### config.mk
export PLATFORM = asap7
export DESIGN_NAME = trace_char_class
export DESIGN_NICKNAME = d
export VERILOG_FILES = /design/src/rtl/cpu_trace_pkg.sv /design/src/rtl/trace_char_class.sv
export SDC_FILE = /design/constraint.sdc
export NUM_CORES = 1
export LEC_CHECK = 0
export ABC_AREA = 1
export BUFFER_PORTS_ARGS = -buffer_cell BUFx2_ASAP7_75t_R
export CAP_MARGIN = 20
export CORE_AREA = 1 1 5.1 5.3
export CORNER = BC
export DETAILED_ROUTE_END_ITERATION = 8
export DIE_AREA = 0 0 6.1 6.3
export PLACE_DENSITY_LB_ADDON = 0.3
export SLEW_MARGIN = 25
export SYNTH_ARGS = -nofsm -noshare
export SYNTH_HDL_FRONTEND = slang
export SYNTH_SLANG_ARGS = --single-unit
### constraint.sdc
# times in ps, capacitances in fF
create_clock -name vclk -period 90
set_input_delay 9 -clock vclk [all_inputs]
set_output_delay 9 -clock vclk [all_outputs]
set_load 5 [all_outputs]
### src/rtl/cpu_trace_pkg.sv
// Shared types and constants for the CPU trace checker.
package cpu_trace_pkg;

  // Parser states; StDone lasts one cycle and then behaves like StIdle.
  typedef enum logic [3:0] {
    StIdle,
    StTime,
    StPc,
    StColon,
    StSp1,
    StGrf,
    StAddr,
    StSp2,
    StLt,
    StSp3,
    StData,
    StDone
  } state_e;

  // format_type encodings
  localparam logic [1:0] FMT_NONE = 2'd0;
  localparam logic [1:0] FMT_GRF  = 2'd1;
  localparam logic [1:0] FMT_MEM  = 2'd2;

  // error_code bit positions
  localparam int unsigned ERR_TIME = 0;
  localparam int unsigned ERR_PC   = 1;
  localparam int unsigned ERR_ADDR = 2;
  localparam int unsigned ERR_GRF  = 3;

  // ASCII characters used by the grammar
  localparam logic [7:0] CH_CARET  = 8'h5e;  // ^
  localparam logic [7:0] CH_AT     = 8'h40;  // @
  localparam logic [7:0] CH_COLON  = 8'h3a;  // :
  localparam logic [7:0] CH_SPACE  = 8'h20;
  localparam logic [7:0] CH_DOLLAR = 8'h24;  // $
  localparam logic [7:0] CH_STAR   = 8'h2a;  // *
  localparam logic [7:0] CH_LT     = 8'h3c;  // <
  localparam logic [7:0] CH_EQ     = 8'h3d;  // =
  localparam logic [7:0] CH_HASH   = 8'h23;  // #
  localparam logic [7:0] CH_0      = 8'h30;
  localparam logic [7:0] CH_9      = 8'h39;
  localparam logic [7:0] CH_A_LC   = 8'h61;
  localparam logic [7:0] CH_F_LC   = 8'h66;

endpackage

### src/rtl/trace_char_class.sv
// Combinational character classifier: decimal / lowercase hex / space, plus nibble value.
module trace_char_class
  import cpu_trace_pkg::*;
(
  input  logic [7:0] i_char,
  output logic       o_is_dec,
  output logic       o_is_hex,
  output logic       o_is_space,
  output logic [3:0] o_nibble
);

  logic w_is_af;

  // Classify the character and derive its hex digit value.
  always_comb begin
    o_is_dec   = (i_char >= CH_0) && (i_char <= CH_9);
    w_is_af    = (i_char >= CH_A_LC) && (i_char <= CH_F_LC);
    o_is_hex   = o_is_dec || w_is_af;
    o_is_space = (i_char == CH_SPACE);
    o_nibble   = 4'h0;
    if (o_is_dec) begin
      o_nibble = i_char[3:0];
    end else if (w_is_af) begin
      // 'a'..'f' are 0x61..0x66, so low nibble + 9 gives 10..15
      o_nibble = i_char[3:0] + 4'd9;
    end
  end

endmodule

==> impl_results.md, run 1 <==
- Mean post-synth cell area: 0.09542 µm²
- Die area: 38.43 µm²
- Hold-fix buffers at CTS: 0
- Internal: 43.07 µW
- Worst stage delay on the critical path: 26 ps
- Worst hold endpoint: o_nibble[2]
- Synth Warn #: 1
- Syn Inst Count: 33
- Final core occ: 40.44%
- Number of DRC markers in iteration 0: 0
- Top-count cell post-synth: INVx1
- Area share of fa/ha/maj cells after synthesis: 0%
- Hold Vio Cnt, Final: 0
- Final Total Pwr: 83.71 µW
- Final worst setup slack: -29.83 ps
- NetSw: 40.63 µW
- DRT antenna net count: 0
- Top-area cell type share of the netlist area: 16.67%
- Vias: 338
- Vias in the first global route: 356
- Leakage: 4.380 nW
- Slowest stage cell, crit path: XOR2x2
- # DRC: 0
- CP Capture Type: output pin
- Final Setup Violations: 6
- Fmax: 8345 MHz
- Worst EP required: 81 ps
- Number of clock buffers in the layout: 0
- WL final: 75 µm
- Commonest cells post-synth: INVx1 (7), NAND2x1 (6), NOR2x1 (6), AOI21x1 (4), NOR2x2 (3)
- P per Cell Area: 12620 nW/µm²
- Clock Power Share: 0%
- Max-cap violations: 0
- Simple-Gate Fraction of Synth Area: 60.19%
- M4 wire len: 6 µm
- Worst hold-check path type: input port to output pin
- Layout area overhead: 110.7%
- Cell Rows: 15
- I/O Buffers: 15
- Tcrit/Tclk final: 133.1%
- Minimum clock period: 119.8 ps
- Ports: 15
- WS Path Type: input port to output pin
- Sequential share of the synthesized area: 0%
- Pins Over Slew Limit: 0
- Largest net degree at the start of global routing: 4
- Status: finished with violations
- Sequential share of power: 0%
- Worst-margin pin slew: 23.63 ps
- Switching share of total power: 48.54%
- Global-route wire length before repair: 132 µm
- Syn Std Cell Area: 3.149 µm²
- Register area: 0 µm²
- Relative slew margins: 92.62%
- Combinational Power Share: 100.0%
- Setup TNS: -132.1 ps
- Hold_sp: i_char[2]
- GRT Overall Usage: 2.536%
- Hold Path Stages: 4
- Compound-Gate Fraction of Synth Area: 25.00%
- Num sequential: 0
- Post-synth cell types: 11
- Core Box Area: 16.40 µm²
- Initial Utilization: 19.20%
- HPWL after detailed placement: 68.80 µm
- Nets: 62
- Top post-synthesis cells by area: NAND2x1 (17%), NOR2x1 (17%), AOI21x1 (15%)
- Post-synth net total: 41
- M2 Routed Length: 22 µm
- Die height: 6.300 µm
- Worst Setup Start Kind: input port
- Largest area contributor in the netlist: NAND2x1
- Die width: 6.100 µm
- Gpl congestion: 0.4573
- Layout cell share with drive strength beyond 1: 59.62%
- Worst VDD drop: 1.915 mV
- Ant. Diodes: 0
- Worst path cell trace: BUFx12f > AND2x4 > NAND2x2 > OAI21x1 > XOR2x2 > NOR2x1 > BUFx3
- Detail Route M3 WL: 42 µm
- Via-to-Cell Ratio: 4.122
- Largest family of logic cells by synthesized area: simple AND/OR/NAND/NOR gates
- Pre-CTS setup slack: -38.21 ps
- RSZ-0062 raised after global routing: true
- CP arrival: 111 ps
- Routed len/inst: 0.9146 µm
- XOR/XNOR Fraction of Synth Area: 5.093%
- Failing checks: setup timing
- Initial DRT Pass Iterations: 1
- CP max FO: 3
- Grt ovf: 0
-- through the flow --
stage          cell area (µm²)  instances  hold WS (ps)
6_report                 6.634         82         56.87
5_1_grt                  6.634         82         58.93
4_1_cts                  6.371         81         55.59
3_5_place_dp             5.438         81         63.26
3_3_place_gp             5.438         81         63.73
2_1_floorplan            3.208         33         37.64
-- critical path: cells and delay by family --
family / cells / cell delay [ps]
AO/OA/AOI/OAI: 1 / 11
AND/OR/NAND/NOR: 3 / 36
XOR/XNOR: 1 / 26
buffers and inverters: 2 / 27
-- layout by cell type (no fill, tap or decap) --
master / synthesis / final
BUFx3: 0 / 10
NOR2x1: 6 / 5
INVx1: 7 / 5
NOR2x2: 3 / 4
AOI21x1: 4 / 4
NAND2x2: 0 / 3
NAND2x1: 6 / 3
BUFx12f: 0 / 3
INVx2: 0 / 2
OAI21x1: 2 / 2
BUFx2: 0 / 2
BUFx6f: 0 / 2
BUFx4f: 0 / 2
AND2x4: 1 / 1
AO21x2: 0 / 1
NOR3x1: 1 / 1
XOR2x2: 1 / 1
AND4x1: 1 / 1
-- final cells by class --
type	count	area, µm²
fill	97	9.769
multi-input combinational	26	3.091
timing repair buffer	19	2.333
tap	30	0.8748
inverter	7	0.3353
-- metal layers --
| metal | GRT usage, % | part of all wire [%] |
|---|---|---|
| M5 | 0.4353 | 5.3 |
| M3 | 6.428 | 56 |
| M2 | 4.171 | 29 |
| M7 | 0 | 0 |
| M6 | 0 | 0 |
| M4 | 0.9174 | 8.0 |
-- power groups by stage --
stage	sequential (mW)	clock, mW	combinational, mW
2_1_floorplan	0	0	0.0387
3_3_place_gp	0	0	0.0635
3_5_place_dp	0	0	0.0634
4_1_cts	0	0	0.0799
5_1_grt	0	0	0.0869
6_report	0	0	0.0837
-- worst max path at each step --
stage	startpoint	endpoint	slack [ps]	cells past startpoint
floorplan	i_char[5]	o_nibble[1]	-10	5
global placement	i_char[2]	o_nibble[1]	-39	7
detailed placement	i_char[1]	o_nibble[2]	-38	8
CTS	i_char[5]	o_nibble[1]	-30	7
global route	i_char[2]	o_nibble[1]	-32	8
finish	i_char[4]	o_nibble[1]	-30	7
-- logic make-up (layout without fill, tap and decap cells) --
group	after synthesis	after routing
buffers and inverters	7	26
and+or+nand+nor	18	18
AOI/OAI and AO/OA	7	7
xor gates and xnor gates	1	1
-- what timing repair did --
| item | in CTS | in global routing |
|---|---|---|
| gates resized for setup | 26 | 6 |
| setup buffers | 0 | 1 |
| hold endpoints to repair | 0 | 0 |
| endpoints found under the setup margin | 7 | 7 |
| cloned | 0 | 0 |
| pin swaps | 10 | 10 |
(Power assumes the default switching activity.)
==> run 2, diff against run 1 <==
- REMOVE_ABC_BUFFERS: not set -> 1
==> impl_results.md, run 2 (synthesis results as in run 1) <==
- Status: finished with violations
- Failing checks: setup timing
- Most frequent cells in the layout: BUFx3 (15), NOR2x2 (5)
- Worst EP required: 81 ps
- Number of clock buffers in the layout: 0
- Final Setup Violations: 7
- Via-to-Cell Ratio: 3.698
- CP delay by family, top: simple AND/OR/NAND/NOR gates
- I/O Buffers: 15
- Worst path cell trace: BUFx12f > AND2x4 > NAND2x2 > OAI21x1 > XOR2x2 > NOR2x1 > BUFx3
- Die height: 6.300 µm
- CP arrival: 110 ps
- Initial Utilization: 19.20%
- Hold-fix buffers at CTS: 0
- CP bufs+invs: 2
- M4 wire len: 6 µm
- Leakage: 4.808 nW
- Worst-margin pin slew: 23.61 ps
- Layout cell share with drive strength beyond 1: 62.50%
- Ports: 15
- Die area: 38.43 µm²
- Filler instances: 93
- # DRC: 0
- Nets: 66
- RSZ-0062 raised after global routing: true
- Initial DRT Pass Iterations: 1
- Gpl congestion: 0.4573
- M2 Routed Length: 23 µm
- WS Path Type: input port to output pin
- Multi-input gate area: 3.076 µm²
- Worst hold-check path type: input port to output pin
- Worst stage delay on the critical path: 27 ps
- WL final: 76 µm
- Largest net degree at the start of global routing: 4
- HPWL after detailed placement: 67.70 µm
- Core Box Area: 16.40 µm²
- Fmax: 8422 MHz
- GRT Overall Usage: 2.671%
- CP max FO: 3
- Max-cap violations: 0
- Hold Vio Cnt, Final: 0
- Cell Rows: 15
- Layout area overhead: 126.9%
- Global-route wire length before repair: 137 µm
- Number of DRC markers in iteration 0: 0
- Worst VDD drop: 1.763 mV
- Hold_sp: i_char[2]
- Minimum clock period: 118.7 ps
- Routed len/inst: 0.8837 µm
- P per Cell Area: 12870 nW/µm²
- Worst hold endpoint: o_is_space
- Grt ovf: 0
- Slowest stage cell, crit path: XOR2x2
- Worst Setup Start Kind: input port
- Tcrit/Tclk final: 131.9%
- Final worst setup slack: -28.73 ps
- Hold Path Stages: 4
- Die width: 6.100 µm
- CP Capture Type: output pin
- WHS: 64.72 ps
- Detail Route M3 WL: 42 µm
- Register area: 0 µm²
- Vias: 318
- Commonest non-fill, non-tap cell in the layout: BUFx3
- DRT antenna net count: 0
- Setup TNS: -141.2 ps
- Relative slew margins: 92.62%
- Vias in the first global route: 320
- Num sequential: 0
- Ant. Diodes: 0
- Pins Over Slew Limit: 0
==> run 2: cell types whose count changed in the layout (fill, tap and decap cells not counted), sizes merged <==
cell / before / now
BUF: 19 / 23
==> run 2: what timing repair did <==
| item | CTS | global route |
|---|---|---|
| setup buffers | 1 | 2 |
| gates resized for setup | 32 | 4 |
| setup endpoints to repair | 7 | 7 |
| pin swaps | 12 | 9 |
==> run 2: power breakdown <==
part           internal (mW)  switching (mW)  leakage [nW]  total (mW)
clock network              0               0             0           0
registers                  0               0             0           0
logic                 0.0499          0.0421          4.81      0.0920
total                 0.0499          0.0421          4.81      0.0920
==> run 2: layout make-up <==
type / count / share of cell area, %
timing repair buffer: 23 / 39.80
tap: 30 / 12.24
inverter: 7 / 4.898
multi-input combinational: 26 / 43.06
==> run 2: routing by layer <==
layer  vias to the layer above  GRT usage, %  part of all wire [%]
M1                         148             -                     -
M2                         145         5.392                    30
M3                          15         5.614                    55
M4                          10         1.261                   7.9
M5                           0        0.6529                   5.3
M6                           0             0                     0
M7                           -             0                     0
==> run 2: how the worst max path moves through the flow <==
stage	startpoint	end	cells past startpoint
floorplan	i_char[5]	o_nibble[1]	5
CTS	i_char[5]	o_nibble[1]	7
finish	i_char[4]	o_nibble[1]	7
global placement	i_char[5]	o_nibble[1]	7
detailed placement	i_char[5]	o_nibble[1]	7
global route	i_char[4]	o_nibble[1]	7
==> run 2: per-stage QoR <==
| stage | worst slack [ps] | utilization, % | cells | cell area, µm² | power, mW |
|---|---|---|---|---|---|
| after floorplan | -13.66 | - | 33 | 3.149 | 0.03774 |
| after global placement | -38.63 | 34.40 | 84 | 5.642 | 0.06614 |
| after detailed placement | -38.78 | 34.40 | 84 | 5.642 | 0.06628 |
| after CTS | -30.88 | 41.33 | 85 | 6.780 | 0.08639 |
| after global routing | -32.33 | 43.56 | 86 | 7.144 | 0.09551 |
| final | -28.73 | 43.56 | 86 | 7.144 | 0.09198 |
==> run 3, diff against run 2 <==
- ABC_AREA: 1 -> not set
- CELL_PAD_IN_SITES_DETAIL_PLACEMENT: not set -> 1
- CELL_PAD_IN_SITES_GLOBAL_PLACEMENT: not set -> 1
==> impl_results.md, run 3 <==
- Worst EP required: 81 ps
- Max-cap violations: 0
- Pins Over Slew Limit: 0
- # DRC: 0
- Worst VDD drop: 1.598 mV
- Placed inst area: 5.482 µm²
- Register area: 0 µm²
- Leakage: 4.965 nW
- Ant. Diodes: 0
- Die area: 38.43 µm²
- Sequential share of the synthesized area: 0%
- CP bufs+invs: 2
- Worst Setup Start Kind: input port
- CP delay by family, top: simple AND/OR/NAND/NOR gates
- DRT antenna net count: 0
- CP max FO: 4
- WL final: 89 µm
- Layout area overhead: 127.3%
- Core Box Area: 16.40 µm²
- WHS: 55.08 ps
- Number of DRC markers in iteration 0: 3
- Worst hold-check path type: input port to output pin
- Final Setup Violations: 7
- WS Path Type: input port to output pin
- Largest net degree at the start of global routing: 5
- Global-route wire length before repair: 157 µm
- Final Cell Area: 6.663 µm²
- CP arrival: 121 ps
- Fmax: 7703 MHz
- Die height: 6.300 µm
- Number of clock buffers in the layout: 0
- Mean post-synth cell area: 0.1086 µm²
- P per Cell Area: 10180 nW/µm²
- Tcrit/Tclk final: 144.2%
- Commonest cells post-synth: INVx1 (6), AND2x2 (3), AND4x2 (2), AO21x1 (2), OR2x2 (2)
- Top-count cell post-synth: INVx1
- Commonest non-fill, non-tap cell in the layout: BUFx6f
- Initial Utilization: 17.87%
- Num sequential: 0
- Initial DRT Pass Iterations: 2
- I/O Buffers: 15
- Worst-margin pin slew: 26.53 ps
- Routed len/inst: 1.141 µm
- Syn Std Cell Area: 2.931 µm²
- Minimum clock period: 129.8 ps
- Ports: 15
- Top post-synthesis cells by area: AND5x2 (10%), NOR3x2 (10%), AND2x2 (9.0%)
- Syn Inst Count: 27
- Vias: 342
- Gpl congestion: 0.4573
- Die width: 6.100 µm
- Final worst setup slack: -39.82 ps
- Hold Vio Cnt, Final: 0
- Most frequent CP cell: BUFx6f
- Worst path cell trace: BUFx6f > OR5x1 > AND5x1 > OR3x2 > BUFx6f
- Via-to-Cell Ratio: 4.385
- Worst stage delay on the critical path: 42 ps
- GRT Overall Usage: 3.075%
- Top-area cell type share of the netlist area: 9.950%
- Nets: 58
- RSZ-0062 raised after global routing: true
- Layout cell share with drive strength beyond 1: 77.08%
- Largest area contributor in the netlist: AND5x2
- Most frequent cells in the layout: BUFx6f (12), INVx1 (6), BUFx3 (5)
- Relative slew margins: 91.71%
- Post-synth cell types: 17
- Failing checks: setup timing
- HPWL after detailed placement: 73.80 µm
- Vias in the first global route: 365
- Grt ovf: 0
- Status: finished with violations
- CP Capture Type: output pin
- Synth Warn #: 1
- Cell Rows: 15
- Slowest stage cell, crit path: OR5x1
-- run 3: cell types whose count changed after synthesis, sizes merged, moves of 2 or more --
cell	change
AO21	+2
OR2	+2
NAND2	-4
NOR2	-9
AND5	+2
AND2	+2
OAI21	-2
AOI21	-4
-- run 3: kinds of logic after synthesis --
| family | synth area share (%) |
|---|---|
| simple gates | 65.67 |
| compound gates | 25.37 |
| buf+inv | 8.955 |
-- run 3: repair_timing --
item | CTS | global route
hold buffers | 0 | 0
gates resized for setup | 39 | 1
pin swaps | 10 | 6
setup endpoints to repair | 7 | 7
setup buffers | 0 | 0
-- run 3: metal layers --
layer / GRT usage, % / wire length [µm] / up-vias
M5: 1.088 / 7 / 0
M4: 0.2294 / 4 / 13
M1: - / - / 140
M2: 6.110 / 29 / 170
M3: 7.160 / 47 / 19
M6: 0 / 0 / 0
M7: 0 / 0 / -
-- run 3: tightest hold or removal path: cells and delay by family --
family | cells | cell delay, ps
AND/OR/NAND/NOR | 1 | 13
buffers and inverters | 2 | 23
-- run 3: final cells by class --
class	instances	area, µm²
repair buffers	21	2.756
fillers	105	9.739
multi-input cells	21	2.770
well taps	30	0.8748
inverters	6	0.2624
-- run 3: worst paths after layout --
kind      start           to  slack [ps]  cells past startpoint
max   i_char[4]  o_nibble[1]         -40                      5
min   i_char[5]   o_is_space          55                      3
-- run 3: power by group --
| group | internal, mW | switching (mW) |
|---|---|---|
| sequential | 0 | 0 |
| clock | 0 | 0 |
| combinational | 0.0398 | 0.0280 |
-- run 3: stage by stage --
stage          total power, mW  worst slack [ps]  instances  TNS (ps)  utilization, %
3_3_place_gp           0.05281            -50.90         78    -303.1           33.42
2_1_floorplan          0.02568            -18.86         27    -96.89               -
4_1_cts                0.06758            -40.68         78    -237.7           40.44
6_report               0.06782            -39.82         78    -224.3           40.62
5_1_grt                0.07043            -42.09         78    -241.3           40.62
3_5_place_dp           0.05283            -51.24         78    -304.3           33.42
